[config.mk]
export PLATFORM = asap7
export DESIGN_NAME = store_drain_unit
export DESIGN_NICKNAME = d
export VERILOG_FILES = /design/src/rtl/store_drain_unit_pkg.sv /design/src/rtl/store_drain_unit_fifo.sv /design/src/rtl/store_drain_unit.sv
export SDC_FILE = /design/constraint.sdc
export NUM_CORES = 1
export LEC_CHECK = 0
export CAP_MARGIN = 0
export CORE_UTILIZATION = 36
export CORNER = TC
export CTS_CLUSTER_SIZE = 40
export DETAILED_ROUTE_END_ITERATION = 8
export DONT_BUFFER_PORTS = 1
export PLACE_DENSITY = 0.61
export SLEW_MARGIN = 10
export SYNTH_ARGS = -nofsm -noshare
export SYNTH_HDL_FRONTEND = slang
export SYNTH_SLANG_ARGS = --single-unit
[constraint.sdc]
# times in ps, capacitances in fF
create_clock -name clk -period 1675 [get_ports clk]
set_input_delay 502.5 -clock clk [delete_from_list [all_inputs] [get_ports clk]]
set_output_delay 502.5 -clock clk [all_outputs]
set_load 2 [all_outputs]
[src/rtl/store_drain_unit_pkg.sv]
// Shared definitions for the store drain unit: store size codes, drain FSM states,
// and the byte-lane encoder used to build memory write beats.
package store_drain_unit_pkg;

    localparam logic [2:0] F3_SB = 3'b000;
    localparam logic [2:0] F3_SH = 3'b001;
    localparam logic [2:0] F3_SW = 3'b010;

    typedef enum logic [1:0] {
        S_IDLE    = 2'd0,
        S_CHECK   = 2'd1,
        S_REQ     = 2'd2,
        S_RELEASE = 2'd3
    } sdu_state_t;

    typedef struct packed {
        logic [3:0]  be;
        logic [31:0] wdata;
    } lane_t;

    function automatic logic store_legal(input logic [2:0] funct3, input logic [1:0] addr_lo);
        logic ok;
        case (funct3)
            F3_SB:   ok = 1'b1;
            F3_SH:   ok = ~addr_lo[0];
            F3_SW:   ok = (addr_lo == 2'b00);
            default: ok = 1'b0;
        endcase
        return ok;
    endfunction

    // Only meaningful for legal stores; illegal codes never reach the memory port.
    function automatic lane_t be_wdata(input logic [2:0]  funct3,
                                       input logic [1:0]  addr_lo,
                                       input logic [31:0] data);
        lane_t l;
        case (funct3)
            F3_SB: begin
                l.be    = 4'b0001 << addr_lo;
                l.wdata = {4{data[7:0]}};
            end
            F3_SH: begin
                l.be    = addr_lo[1] ? 4'b1100 : 4'b0011;
                l.wdata = {2{data[15:0]}};
            end
            default: begin
                l.be    = 4'b1111;
                l.wdata = data;
            end
        endcase
        return l;
    endfunction

endpackage

[src/rtl/store_drain_unit_fifo.sv]
// Generic synchronous FIFO; also exposes a key slice of every entry plus occupancy
// bits so the owner can do associative lookups across the whole queue.
module sdu_fifo #(
    parameter int DEPTH   = 8,
    parameter int WIDTH   = 8,
    parameter int KEY_LSB = 0,
    parameter int KEY_W   = 8
) (
    input  logic                               clk,
    input  logic                               reset,
    input  logic                               push,
    input  logic [WIDTH-1:0]                   push_data,
    input  logic                               pop,
    output logic                               full,
    output logic                               empty,
    output logic [$clog2(DEPTH+1)-1:0]         count,
    output logic [WIDTH-1:0]                   head,
    output logic [DEPTH-1:0][KEY_W-1:0]        keys,
    output logic [DEPTH-1:0]                   valid
);

    localparam int PW = $clog2(DEPTH);
    localparam int CW = $clog2(DEPTH + 1);

    logic [DEPTH-1:0][WIDTH-1:0] mem;
    logic [PW-1:0]               wr_ptr;
    logic [PW-1:0]               rd_ptr;
    logic                        do_push;
    logic                        do_pop;

    assign full    = (count == CW'(DEPTH));
    assign empty   = (count == '0);
    assign do_push = push && !full;
    assign do_pop  = pop && !empty;
    assign head    = mem[rd_ptr];

    always_ff @(posedge clk) begin
        if (reset) begin
            wr_ptr <= '0;
            rd_ptr <= '0;
            count  <= '0;
            valid  <= '0;
        end else begin
            if (do_push) wr_ptr <= wr_ptr + 1'b1;
            if (do_pop)  rd_ptr <= rd_ptr + 1'b1;
            count <= count + CW'(do_push) - CW'(do_pop);
            // Push and pop never target the same slot: that needs empty or full.
            if (do_pop)  valid[rd_ptr] <= 1'b0;
            if (do_push) valid[wr_ptr] <= 1'b1;
        end
    end

    always_ff @(posedge clk) begin
        if (do_push) mem[wr_ptr] <= push_data;
    end

    always_comb begin
        keys = '0;
        for (int i = 0; i < DEPTH; i++) begin
            keys[i] = mem[i][KEY_LSB +: KEY_W];
        end
    end

endmodule

[src/rtl/store_drain_unit.sv]
// Commit-side store drain: queues retired stores, writes them to data memory in order,
// then pulses a release so the store buffer can free the matching entry.
//
//   state     | meaning
//   ----------+----------------------------------------------------------
//   S_IDLE    | queue empty, nothing to drain
//   S_CHECK   | decode head; load memory beat or drop an illegal store
//   S_REQ     | dmem_req held with stable fields until dmem_ack
//   S_RELEASE | one-cycle memwrite_rob pulse for the store just popped
module store_drain_unit
    import store_drain_unit_pkg::*;
#(
    parameter int DEPTH  = 8,
    parameter int ADDR_W = 32
) (
    input  logic                          clk,
    input  logic                          reset,
    input  logic                          commit_valid,
    output logic                          commit_ready,
    input  logic [ADDR_W-1:0]             commit_addr,
    input  logic [31:0]                   commit_data,
    input  logic [2:0]                    commit_funct3,
    input  logic [31:0]                   commit_inst_num,
    output logic                          dmem_req,
    input  logic                          dmem_ack,
    output logic [ADDR_W-1:0]             dmem_addr,
    output logic [31:0]                   dmem_wdata,
    output logic [3:0]                    dmem_be,
    output logic                          memwrite_rob,
    output logic [ADDR_W-1:0]             mem_addr_rob,
    output logic [31:0]                   inst_num_rob,
    input  logic                          load_chk_valid,
    input  logic [ADDR_W-1:0]             load_chk_addr,
    output logic                          load_conflict,
    output logic                          misalign_err,
    output logic [$clog2(DEPTH+1)-1:0]    count
);

    // Entry layout, LSB first: addr | data | funct3 | inst_num.
    localparam int EW    = ADDR_W + 32 + 3 + 32;
    localparam int KEY_W = ADDR_W - 2;

    sdu_state_t                   state;
    sdu_state_t                   state_nxt;
    logic                         fifo_full;
    logic                         fifo_empty;
    logic                         pop;
    logic [EW-1:0]                head;
    logic [DEPTH-1:0][KEY_W-1:0]  fifo_keys;
    logic [DEPTH-1:0]             fifo_valid;
    logic [ADDR_W-1:0]            head_addr;
    logic [31:0]                  head_data;
    logic [2:0]                   head_funct3;
    logic [31:0]                  head_inst;
    logic                         head_legal;
    lane_t                        head_lane;

    sdu_fifo #(
        .DEPTH   (DEPTH),
        .WIDTH   (EW),
        .KEY_LSB (2),
        .KEY_W   (KEY_W)
    ) u_fifo (
        .clk       (clk),
        .reset     (reset),
        .push      (commit_valid),
        .push_data ({commit_inst_num, commit_funct3, commit_data, commit_addr}),
        .pop       (pop),
        .full      (fifo_full),
        .empty     (fifo_empty),
        .count     (count),
        .head      (head),
        .keys      (fifo_keys),
        .valid     (fifo_valid)
    );

    assign commit_ready = !fifo_full;

    assign head_addr   = head[ADDR_W-1:0];
    assign head_data   = head[ADDR_W +: 32];
    assign head_funct3 = head[ADDR_W+32 +: 3];
    assign head_inst   = head[ADDR_W+35 +: 32];
    assign head_legal  = store_legal(head_funct3, head_addr[1:0]);
    assign head_lane   = be_wdata(head_funct3, head_addr[1:0], head_data);

    assign pop = ((state == S_CHECK) && !head_legal) || ((state == S_REQ) && dmem_ack);

    always_ff @(posedge clk) begin
        if (reset) state <= S_IDLE;
        else       state <= state_nxt;
    end

    always_comb begin
        state_nxt = state;
        case (state)
            S_IDLE:    if (!fifo_empty) state_nxt = S_CHECK;
            S_CHECK:   state_nxt = head_legal ? S_REQ : S_RELEASE;
            S_REQ:     if (dmem_ack) state_nxt = S_RELEASE;
            S_RELEASE: state_nxt = fifo_empty ? S_IDLE : S_CHECK;
            default:   state_nxt = S_IDLE;
        endcase
    end

    always_comb begin
        dmem_req     = (state == S_REQ);
        memwrite_rob = (state == S_RELEASE);
    end

    // Release fields are captured on the pop edge so they line up with the pulse.
    always_ff @(posedge clk) begin
        if (reset) begin
            dmem_addr    <= '0;
            dmem_wdata   <= '0;
            dmem_be      <= '0;
            mem_addr_rob <= '0;
            inst_num_rob <= '0;
            misalign_err <= 1'b0;
        end else begin
            misalign_err <= (state == S_CHECK) && !head_legal;
            if ((state == S_CHECK) && head_legal) begin
                dmem_addr  <= {head_addr[ADDR_W-1:2], 2'b00};
                dmem_be    <= head_lane.be;
                dmem_wdata <= head_lane.wdata;
            end
            if (pop) begin
                mem_addr_rob <= head_addr;
                inst_num_rob <= head_inst;
            end
        end
    end

    always_comb begin
        load_conflict = 1'b0;
        for (int i = 0; i < DEPTH; i++) begin
            if (load_chk_valid && fifo_valid[i] &&
                (fifo_keys[i] == load_chk_addr[ADDR_W-1:2])) begin
                load_conflict = 1'b1;
            end
        end
    end

endmodule

Word-level counts from Yosys, hierarchy flattened:

Index checks and enable logic that the tools add are counted.

* $add $sub $neg: 4
* magnitude comparators: 4
* reduce and logical (&&, ||, !) cells: 32
* bitwise logic cells: 4
* multiplexer cells: 28
* shift-type cells: 1
* eq/ne operators: 16

Operators with widths (number)
* 792-bit bitwise mux: 1
* 99-bit binary-select mux with 3-bit select: 1
* 99-bit demux with 3-bit select: 1
* 30-bit == test: 8
* 99-bit 2-to-1 mux: 2
* 36-bit case mux with 2 select lines: 1
* 8-bit 2-to-1 mux: 3
* 1-bit logical AND: 23
* 1-bit 2-to-1 mux: 12
* 8-bit AND: 1
* 3-bit by 4-bit < comparator with 1-bit output (second input constant): 2
* 8-bit inverter: 1
* 8-bit OR: 1
* 2-bit case mux with 4 select lines: 1
* 3-bit by 1-bit adder with 3-bit output (second input constant): 2
* 1-bit demux with 3-bit select: 2
* 3-bit by 1-bit greater-or-equal comparator with 1-bit output (second input constant): 2
* 4-bit by 1-bit adder with 4-bit output: 1
* 2-bit == test (second input constant): 2
* 4-bit == test (second input constant): 1
* 2-bit logical NOT: 2
* 4-bit logical NOT: 1
* 2-bit 2-to-1 mux: 2
* 4-bit 2-to-1 mux: 1
* other kinds (13): 15

* word-level logic and storage cells: 108
* register bits: 943
* input bits: 136

Depth between registers and ports, before layout:

Gate-level depths: netlist (run 1).

* depth in word-level cells: 12
* depth in mapped cells: 16

Hierarchy:

Synthesis (run 1) repeated with hierarchy kept, for this count alone.

* cells, all modules: 6136
* area total of the unflattened synthesis: 719.333 um^2

By module, submodules not included
* sdu_fifo: cells each 5040, sequential area each 236.196 um^2, area an instance 584.556 um^2, times used 1
* store_drain_unit: cells each 1096, sequential area each 38.783 um^2, area an instance 134.778 um^2, times used 1

Least setup slack after synthesis (run 1):

Ideal clock, no wire load.

* kind: input to output
* from: input load_chk_addr[16]
* to: output load_conflict
* stages on the path: 9
* data arrival time: 795.2 ps
* path slack: 377.3 ps
* path buffers: 1
* required time: 1172.5 ps
* path through: BUFx2 > XNOR2x2 > OR4x1 > OR5x1 > OR4x1 > OR5x1 > OR5x1 > AND5x1 > INVx1

* word-level cells in the longest chain between the ends: 10
* elaborated cells between the ends (all ways): 24
* those cells by class: 8 x eq/ne; 8 x mux; 8 x reduce/logical

RTL lines
* start, declared: line store_drain_unit.sv:33 `input logic [ADDR_W-1:0] load_chk_addr,`
* 30-bit == test: line store_drain_unit.sv:136 `(fifo_keys[i] == load_chk_addr[ADDR_W-1:2])) begin`
* 1-bit logical AND: line store_drain_unit.sv:135 `if (load_chk_valid && fifo_valid[i] &&`
* 1-bit 2-to-1 mux (7 in series): line store_drain_unit.sv:135
* 1-bit 2-to-1 mux *: line store_drain_unit.sv:135
* end, declared: line store_drain_unit.sv:34 `output logic load_conflict,`

Mark *: on every way between the ends. The rest lies on a longest branch, timed or not.

Worst setup path after layout (run 1):

* from: input load_chk_addr[2]
* to: output load_conflict

Same word-level chain as after synthesis.

==> results.sh, run 1 <==
export IMPL_wl_mm=18.1
export IMPL_num_vias=45200
export IMPL_cts_setup_buffers=0
export IMPL_final_layout_size_suffix_gt1_share_pct=24.0
export IMPL_stdcell_count=5438
export IMPL_drt_iter0_markers=1232
export IMPL_yosys_warnings=1
export IMPL_port_buffers=0
export IMPL_grt_total_usage_pct=10.4
export IMPL_cts_inserted_buffers=52
export IMPL_finalCritPeriodShare_pct=77.9
export IMPL_cp_num_buf_inv=1
export IMPL_synth_area_per_cell_um2=0.124
export IMPL_p_leak_uw=0.626
export IMPL_irDropWorstVdd_mv=2.34
export IMPL_initial_core_util_pct=36.2
export IMPL_synth_commonest_cells="943 x DFFHQNx1, 923 x AO21x1, 558 x NOR2x1"
export IMPL_worstSetupPathType="input pin to output port"
export IMPL_skew_ps=14.4
export IMPL_fmax_ghz=0.766
export IMPL_fin_crit_ps=1306
export IMPL_synth_top_cell_area_share_pct=41.7
export IMPL_firstDrtPassIters=4
export IMPL_gp_congestion=0.635
export IMPL_ys_seq_elements=943
export IMPL_yosys_area_top_type="DFFHQNx1"
export IMPL_synthTopCellsByArea="DFFHQNx1 42%, AO21x1 12%, NOR2x1 7.4%"
export IMPL_tritoncts="built"
export IMPL_grtUsagem3_pct=20.0
export IMPL_crit_path_frequent_cell="OR5x1"
export IMPL_via_per_inst=8.31
export IMPL_cp_arrival_ps=803
export IMPL_min_path_type="flip-flop to flip-flop"
export IMPL_cpPeakStageDelay_ps=47
export IMPL_crit_family="simple AND/OR/NAND/NOR gates"
export IMPL_placedCellCount=5339
export IMPL_hpwl_mm=11.7
export IMPL_yosysMostFrequentCell="DFFHQNx1"
export IMPL_cp_start_kind="input pin"
export IMPL_cts_resized=0
export IMPL_fin_nets=5139
export IMPL_cts_path_max_buffers=3
export IMPL_drc=0
export IMPL_syn_to_final_growth_pct=2.83
export IMPL_slew_headroom_pct=13.1
export IMPL_dieHeight_um=44.8
export IMPL_dieWidth_um=44.8
export IMPL_async_reset_ff_share_pct=0
export IMPL_tightest_slew_ps=278
export IMPL_cts_sinks=943
export IMPL_status="complete, no violations"
export IMPL_grt_setup_unrepaired="false"
export IMPL_path_clk_slew_ps=16
export IMPL_required_ps=1173
export IMPL_grt_max_degree=163
export IMPL_gr_max_usage_layer="M2"
export IMPL_drv_cap=0
export IMPL_synth_cell_type_count=35
export IMPL_worstPathCellList="XNOR2x2, OR4x1, OR5x1, OR4x1, OR5x1, OR5x1, AND5x1, INVx1"
export IMPL_globalRoutem4Util_pct=3.90
export IMPL_power_per_cell_area_nw_per_um2=4410
export IMPL_core_area_um2=1820
export IMPL_cts_root_buf="BUFx16f"
export IMPL_ant_nets=0
export IMPL_setup_viol=0
export IMPL_ios=277
export IMPL_fillers=8443
export IMPL_synth_area_um2=660
export IMPL_synthFlopType="DFFHQNx1"
export IMPL_synthCells=5304
export IMPL_cts_hold_buf=0
export IMPL_grt_overflow_total=0
export IMPL_grt_pass1_vias=38200
export IMPL_slew_viol_final=0
export IMPL_hold_viol=0
export IMPL_seq_area_frac_synth_pct=41.7
export IMPL_crit_path_end_kind="output port"
export IMPL_cp_slowest_cell="OR5x1"
export IMPL_wl_per_cell_um=3.33
export IMPL_insertion_delay_ps=103
export IMPL_h_tree_depth=2
export IMPL_diodes=0
export IMPL_crit_fanout=12
export IMPL_grt_use_m2_pct=24.6
export IMPL_tns_ps=0
export IMPL_die_area_um2=2010
export IMPL_rows=158
export IMPL_grt_pass1_wl_mm=25.2
==> through the flow <==
step	util [%]	total power, µW	instance area [µm²]	hold WS [ps]	worst slack [ps]
2_1_floorplan	-	2250	660	62.8	377
3_3_place_gp	35.4	2370	646	64.5	375
3_5_place_dp	35.4	2380	646	64.5	377
4_1_cts	37.1	2990	677	65.1	376
5_1_grt	37.2	3080	679	66.3	365
6_report	37.2	2990	679	65.0	369
==> flip-flops by register name (all words and copies together), names as in the netlist <==
| name | cells |
|---|---|
| dmem_addr | 30 |
| dmem_be | 4 |
| dmem_wdata | 32 |
| inst_num_rob | 32 |
| mem_addr_rob | 32 |
| misalign_err | 1 |
| state | 2 |
| u_fifo.count | 4 |
| u_fifo.keys | 240 |
| u_fifo.mem | 552 |
| u_fifo.rd_ptr | 3 |
| u_fifo.valid | 8 |
| u_fifo.wr_ptr | 3 |
==> power breakdown <==
group / total, µW / leakage, µW / internal [µW] / switching (µW)
registers: 1320 / 0.211 / 1100 / 219
clock network: 627 / 0.0469 / 375 / 252
logic: 1050 / 0.368 / 581 / 465
==> layer usage <==
layer	vias to the layer above	routed length, µm
M5	14	581
M6	6	11
M3	2803	8180
M1	17000	-
M2	25100	7110
M7	-	15
M4	317	2190
==> tightest hold or removal path: stages, from the launching register on <==
cell,delay [ps]
DFFHQNx1,49
INVx1,10
AO21x1,21
==> final timing paths <==
check / startpoint / end / slack (ps) / cells after the start
worst max register to register: u_fifo.rd_ptr[1]$_SDFFE_PP0P_ / mem_addr_rob[5]$_SDFFE_PP0P_ / 752 / 12
worst min register to register: u_fifo.mem[246]$_DFFE_PP_ / u_fifo.mem[246]$_DFFE_PP_ / 65 / 2
worst min-delay path: u_fifo.mem[246]$_DFFE_PP_ / u_fifo.mem[246]$_DFFE_PP_ / 65 / 2
worst max-delay path: load_chk_addr[2] / load_conflict / 369 / 8
==> layout make-up <==
type / instances / area, µm² / area share [%]
clock buffer: 79 / 27.7 / 4.08
clock inverter: 15 / 2.81 / 0.415
inverter: 526 / 23.2 / 3.41
multi-input combinational: 3421 / 331 / 48.7
sequential: 943 / 275 / 40.5
tap: 396 / 11.5 / 1.70
tie: 2 / 0.0875 / 0.0129
timing repair buffer: 56 / 7.64 / 1.13
==> placed cells by master, fill, tap and decap left out, drive strengths merged, types with 89 or more instances in the layout <==
master / n
AND2: 384
AO21: 923
BUF: 135
DFFHQN: 943
INV: 536
NAND2: 420
NOR2: 558
OA21: 89
OA211: 407
OR3: 164
XNOR2: 112
==> cell families (layout without fill, tap and decap cells) <==
group / after synthesis / count (layout) / share of synthesized area [%]
XOR/XNOR: 126 / 126 / 3.06
adder cells (fa/ha/maj): 1 / 1 / 0.0309
AND/OR/NAND/NOR: 1711 / 1711 / 22.9
flip-flops: 943 / 943 / 41.7
other: 1 / 2 / 0.00663
buffers and inverters: 939 / 676 / 8.23
AO/OA/AOI/OAI: 1583 / 1583 / 24.1
Power figures use the tool's default switching activity.
==> inputs of run 2 (changes only) <==
--- a/config.mk
+++ b/config.mk
@@ -5,6 +5,7 @@
 export SDC_FILE = /design/constraint.sdc
 export NUM_CORES = 1
 export LEC_CHECK = 0
+export ABC_AREA = 1
 export CAP_MARGIN = 0
 export CORE_UTILIZATION = 36
 export CORNER = TC
==> constraint.sdc (replaced) <==
# times in ps, capacitances in fF
create_clock -name clk -period 1255 [get_ports clk]
set_input_delay 376.5 -clock clk [delete_from_list [all_inputs] [get_ports clk]]
set_output_delay 376.5 -clock clk [all_outputs]
set_load 2 [all_outputs]
==> results.sh, run 2 <==
export IMPL_grt_total_usage_pct=11.3
export IMPL_rows=156
export IMPL_die_area_um2=1960
export IMPL_cts_sinks=943
export IMPL_via_per_inst=8.93
export IMPL_port_buffers=0
export IMPL_ys_seq_elements=943
export IMPL_synth_area_um2=642
export IMPL_path_clk_slew_ps=17
export IMPL_r2r_cells=14
export IMPL_cts_hold_buf=0
export IMPL_yosys_warnings=1
export IMPL_synthFlopType="DFFHQNx1"
export IMPL_fillers=8240
export IMPL_skew_ps=13.6
export IMPL_seq_area_frac_synth_pct=42.8
export IMPL_synth_fa_ha_area_share_pct=0.0318
export IMPL_drt_iter0_markers=1366
export IMPL_synth_compound_area_share_pct=32.6
export IMPL_tns_ps=0
export IMPL_insertion_delay_ps=113
export IMPL_hold_viol=0
export IMPL_final_layout_size_suffix_gt1_share_pct=14.8
export IMPL_status="complete, but fails checks"
export IMPL_gp_congestion=0.670
export IMPL_whs_path_depth=1
export IMPL_layout_commonest_cell="AO21x1"
export IMPL_wl_per_cell_um=3.75
export IMPL_ios=277
export IMPL_fmax_ghz=0.991
export IMPL_grt_pass1_wl_mm=26.7
export IMPL_cts_resized=0
export IMPL_fin_crit_ps=1009
export IMPL_irDropWorstVdd_mv=2.24
export IMPL_cts_setup_buffers=0
export IMPL_crit_path_end_kind="output port"
export IMPL_multi_input_area_um2=313
export IMPL_grt_setup_unrepaired="false"
export IMPL_cp_arrival_ps=633
export IMPL_core_area_um2=1780
export IMPL_synth_top_cell_area_share_pct=42.8
export IMPL_cts_root_buf="BUFx8"
export IMPL_mostFrequentLayoutCells="1,094 x AO21x1, 940 x DFFHQNx1, 542 x NOR2x1"
export IMPL_power_total_uw=4110
export IMPL_slew_viol_final=3
export IMPL_drv_cap=0
export IMPL_violations="slew limit"
export IMPL_rr_startpoint="u_fifo.rd_ptr[2]$_SDFFE_PP0P_"
export IMPL_synthCells=5008
export IMPL_crit_fanout=10
export IMPL_wl_mm=19.3
export IMPL_grt_max_degree=127
export IMPL_largest_register_ffs=552
export IMPL_synthSimpleGateAreaFrac_pct=14.4
export IMPL_firstDrtPassIters=4
export IMPL_synthTopCellsByArea="DFFHQNx1 43%, AO21x1 15%, NOR2x1 7.4%"
export IMPL_cp_startpoint="load_chk_addr[6]"
export IMPL_drc=0
export IMPL_regMostFlops="u_fifo.mem"
export IMPL_ant_nets=0
export IMPL_cts_path_max_buffers=3
export IMPL_slew_headroom_pct=-0.286
export IMPL_initial_core_util_pct=36.2
export IMPL_hold_start="u_fifo.valid[7]$_SDFF_PP0_"
export IMPL_hpwl_mm=12.2
export IMPL_finalCritPeriodShare_pct=80.4
export IMPL_grt_pass1_vias=38300
export IMPL_p_leak_uw=0.570
export IMPL_tritoncts="built"
export IMPL_fin_util_pct=36.8
export IMPL_syn_to_final_growth_pct=1.77
export IMPL_worstSetupPathType="input pin to output port"
export IMPL_synth_comb_area_leader="compound AO/OA/AOI/OAI gates"
export IMPL_required_ps=879
export IMPL_setup_viol=0
export IMPL_async_reset_ff_share_pct=0
export IMPL_yosysMostFrequentCell="AO21x1"
export IMPL_power_per_cell_area_nw_per_um2=6290
export IMPL_dieHeight_um=44.2
export IMPL_num_vias=45900
export IMPL_h_tree_depth=2
export IMPL_synth_cell_type_count=41
export IMPL_dieWidth_um=44.2
export IMPL_synth_commonest_cells="1,094 x AO21x1, 943 x DFFHQNx1, 542 x NOR2x1"
export IMPL_fin_nets=4849
export IMPL_synth_xor_area_share_pct=1.75
export IMPL_min_path_type="flip-flop to flip-flop"
export IMPL_cts_inserted_buffers=52
export IMPL_synth_area_per_cell_um2=0.128
export IMPL_seqCellArea_um2=275
export IMPL_cp_start_kind="input pin"
export IMPL_yosys_area_top_type="DFFHQNx1"
export IMPL_diodes=0
export IMPL_grt_overflow_total=0
export IMPL_tightest_slew_ps=321
## run 2: cell types whose count changed in the layout (fill, tap and decap cells not counted), sizes merged, moves of 78 or more
cell / before / now
OA21: 89 / 313
AO21: 923 / 1094
AO221: 32 / 127
NAND2: 420 / 173
OA211: 407 / 38
AOI21: 11 / 191
XNOR2: 112 / 34
AND3: 63 / 203
AND2: 384 / 25
OR3: 164 / 28
## run 2: cells by family after synthesis
kind of cell | Yosys count
compound gates | 2024
other cells | 1
buf+inv | 933
xor+xnor | 70
flops | 943
fa+ha+maj | 1
simple gates | 1036
## run 2: power breakdown
group / internal [µW] / switching (µW)
Combinational: 789 / 824
Clock: 353 / 327
Sequential: 1530 / 281
Total: 2680 / 1430
## run 2: worst paths after layout
path	slack (ps)	end
hold reg to reg	53	u_fifo.valid[7]$_SDFF_PP0_
setup reg to reg	507	u_fifo.count[2]$_SDFF_PP0_
setup / recovery	246	load_conflict
hold / removal	53	u_fifo.valid[7]$_SDFF_PP0_
## run 2: area by class of cell
class | instances | area share [%]
well taps | 391 | 1.74
multi-input cells | 3131 | 47.9
flip-flops and latches | 943 | 42.1
clock buffers | 83 | 3.22
tie cells | 2 | 0.0134
repair buffers | 52 | 1.19
inverters | 530 | 3.60
clock inverters | 13 | 0.228
## run 2: layer usage
metal	global-route usage (%)	part of all wire, %	wire length, µm	vias up
M2	26.4	38	7330	25700
M5	2.65	3.8	739	14
M6	0.0282	0.062	12	0
M7	0	0	0	-
M4	4.90	13	2580	426
M1	-	-	-	16500
M3	21.6	45	8660	3360
## run 2: worst max-delay path, cell delays in order
cell and delay (ps):
INVx1 36, AO22x1 46, AO221x1 33, OR4x1 37, OR4x1 41, NAND2x1 15, NOR2x1 14, NAND2x1 28
## run 2: stage by stage
stage | setup WS [ps] | hold WS, ps | instance area [µm²] | cells
2_1_floorplan | 273 | 50.3 | 642 | 5009
3_3_place_gp | 255 | 52.6 | 629 | 5044
3_5_place_dp | 255 | 53.0 | 629 | 5044
4_1_cts | 254 | 52.9 | 651 | 5140
5_1_grt | 247 | 53.7 | 654 | 5145
6_report | 246 | 52.5 | 654 | 5145
==> inputs of run 3 (changes only) <==
--- a/config.mk
+++ b/config.mk
@@ -5,7 +5,7 @@
 export SDC_FILE = /design/constraint.sdc
 export NUM_CORES = 1
 export LEC_CHECK = 0
-export ABC_AREA = 1
+export ABC_AREA = 0
 export CAP_MARGIN = 0
 export CORE_UTILIZATION = 36
 export CORNER = TC
==> constraint.sdc (replaced) <==
# times in ps, capacitances in fF
create_clock -name clk -period 980 [get_ports clk]
set_input_delay 294 -clock clk [delete_from_list [all_inputs] [get_ports clk]]
set_output_delay 294 -clock clk [all_outputs]
set_load 2 [all_outputs]
==> results.sh, run 3 (same netlist as run 1, synthesis figures left out) <==
export IMPL_status="complete, no violations"
export IMPL_min_path_type="flip-flop to flip-flop"
export IMPL_grt_total_usage_pct=10.4
export IMPL_diodes=0
export IMPL_ant_nets=0
export IMPL_crit_family="simple AND/OR/NAND/NOR gates"
export IMPL_core_area_um2=1820
export IMPL_grt_pass1_vias=38600
export IMPL_syn_to_final_growth_pct=2.96
export IMPL_ios=277
export IMPL_mostFrequentLayoutCells="940 x DFFHQNx1, 923 x AO21x1, 558 x NOR2x1"
export IMPL_cts_sinks=943
export IMPL_cp_arrival_ps=602
export IMPL_cp_num_buf_inv=1
export IMPL_fmax_ghz=1.12
export IMPL_m2_length_mm=7.17
export IMPL_required_ps=686
export IMPL_p_leak_uw=0.628
export IMPL_gp_congestion=0.634
export IMPL_grt_overflow_total=0
export IMPL_dieHeight_um=44.8
export IMPL_irDropWorstVdd_mv=3.51
export IMPL_worstPathCellList="XNOR2x2, OR4x1, OR5x1, OR5x1, OR4x1, OR5x1, AND5x1, INVx1"
export IMPL_dr_wl_m4_mm=2.16
export IMPL_skew_ps=13.5
export IMPL_tns_ps=0
export IMPL_firstDrtPassIters=5
export IMPL_grt_setup_unrepaired="false"
export IMPL_h_tree_depth=2
export IMPL_setup_viol=0
export IMPL_rows=158
export IMPL_fin_nets=5142
export IMPL_cpPeakStageDelay_ps=47
export IMPL_p_sw_uw=1600
export IMPL_cts_inserted_buffers=53
export IMPL_tritoncts="built"
export IMPL_crit_path_frequent_cell="OR5x1"
export IMPL_swShare_pct=31.2
export IMPL_cp_slowest_cell="OR5x1"
export IMPL_drc=0
export IMPL_stdcell_count=5444
export IMPL_power_per_cell_area_nw_per_um2=7540
export IMPL_grt_max_degree=146
export IMPL_power_frac_comb_pct=35.0
export IMPL_port_buffers=0
export IMPL_hpwl_mm=11.6
export IMPL_num_vias=45400
export IMPL_finalCritPeriodShare_pct=91.4
export IMPL_setup_slack_ps=84.3
export IMPL_holdWs_ps=65.1
export IMPL_rrSetupSlack_ps=255
export IMPL_cp_start_kind="input pin"
export IMPL_grt_pass1_wl_mm=25.5
export IMPL_fin_util_pct=37.2
export IMPL_placedCellCount=5340
export IMPL_p_clk_share_pct=21.0
export IMPL_final_layout_size_suffix_gt1_share_pct=24.1
export IMPL_cts_hold_buf=0
export IMPL_path_clk_slew_ps=17
export IMPL_initial_core_util_pct=36.2
export IMPL_cts_setup_buffers=0
export IMPL_layout_commonest_cell="DFFHQNx1"
export IMPL_p_seq_share_pct=44.0
export IMPL_slew_headroom_pct=5.38
export IMPL_hold_viol=0
export IMPL_worstSetupPathType="input pin to output port"
export IMPL_die_area_um2=2010
export IMPL_drv_cap=0
export IMPL_regMostFlops="u_fifo.mem"
export IMPL_drt_iter0_markers=1137
export IMPL_largest_register_ffs=552
export IMPL_cts_resized=0
export IMPL_cts_root_buf="BUFx16f"
export IMPL_cts_path_max_buffers=3
export IMPL_dieWidth_um=44.8
export IMPL_crit_path_end_kind="output port"
export IMPL_wl_mm=18.2
export IMPL_fin_crit_ps=896
export IMPL_insertion_delay_ps=97
export IMPL_crit_fanout=10
export IMPL_slew_viol_final=0
export IMPL_wl_per_cell_um=3.34
export IMPL_intPower_uw=3520
export IMPL_via_per_inst=8.34
export IMPL_routed_wl_m3_mm=8.28
export IMPL_tightest_slew_ps=303
export IMPL_place_ws_ps=94.0
-- run 3: changes by cell type in the layout (fill, tap and decap cells not counted), moves of 78 or more --
cell | before | now
OA21x2 | 313 | 89
AOI21x1 | 191 | 11
OR3x1 | 28 | 164
AO21x1 | 1094 | 923
AND2x2 | 23 | 384
AO221x1 | 127 | 32
XNOR2x2 | 34 | 112
NAND2x1 | 168 | 420
AND3x1 | 203 | 63
OA211x2 | 38 | 407
-- run 3: per-stage QoR --
step | cell area [µm²] | power, µW
3_5_place_dp | 646 | 4070
6_report | 680 | 5120
5_1_grt | 680 | 5270
3_3_place_gp | 646 | 4060
4_1_cts | 677 | 5120
2_1_floorplan | 660 | 3840
-- run 3: path summary, 6_finish.rpt --
path,start,to,depth (start not counted)
setup / recovery,load_chk_addr[19],load_conflict,8
hold / removal,u_fifo.mem[241]$_DFFE_PP_,u_fifo.mem[241]$_DFFE_PP_,2
setup reg to reg,u_fifo.rd_ptr[0]$_SDFFE_PP0P_,mem_addr_rob[8]$_SDFFE_PP0P_,9
hold reg to reg,u_fifo.mem[241]$_DFFE_PP_,u_fifo.mem[241]$_DFFE_PP_,2
-- run 3: layout make-up --
type,count,area [µm²]
inverter,526,23.2
timing repair buffer,58,8.34
multi-input combinational,3421,331
fill,8369,1140
sequential,943,275
tie,2,0.0875
clock inverter,9,2.06
clock buffer,89,28.6
tap,396,11.5
-- run 3: power by group through the flow --
stage	logic [µW]	registers, µW	clock network, µW
CTS	1790	2250	1080
floorplan	1620	2210	0
detailed placement	1780	2290	0
global placement	1770	2290	0
global route	1880	2270	1110
finish	1790	2250	1070
-- run 3: worst min-delay path, cell delays in order (launching register included) --
cell      delay, ps
DFFHQNx1         49
INVx1            10
AO21x1           21
-- run 3: layer usage --
metal	vias to the layer above	track usage, %	part of all wire [%]
M2	25200	24.7	39
M3	2897	20.4	46
M6	2	0	0.10
M5	13	2.10	3.0
M4	317	3.97	12
M1	17000	-	-
M7	-	0	0
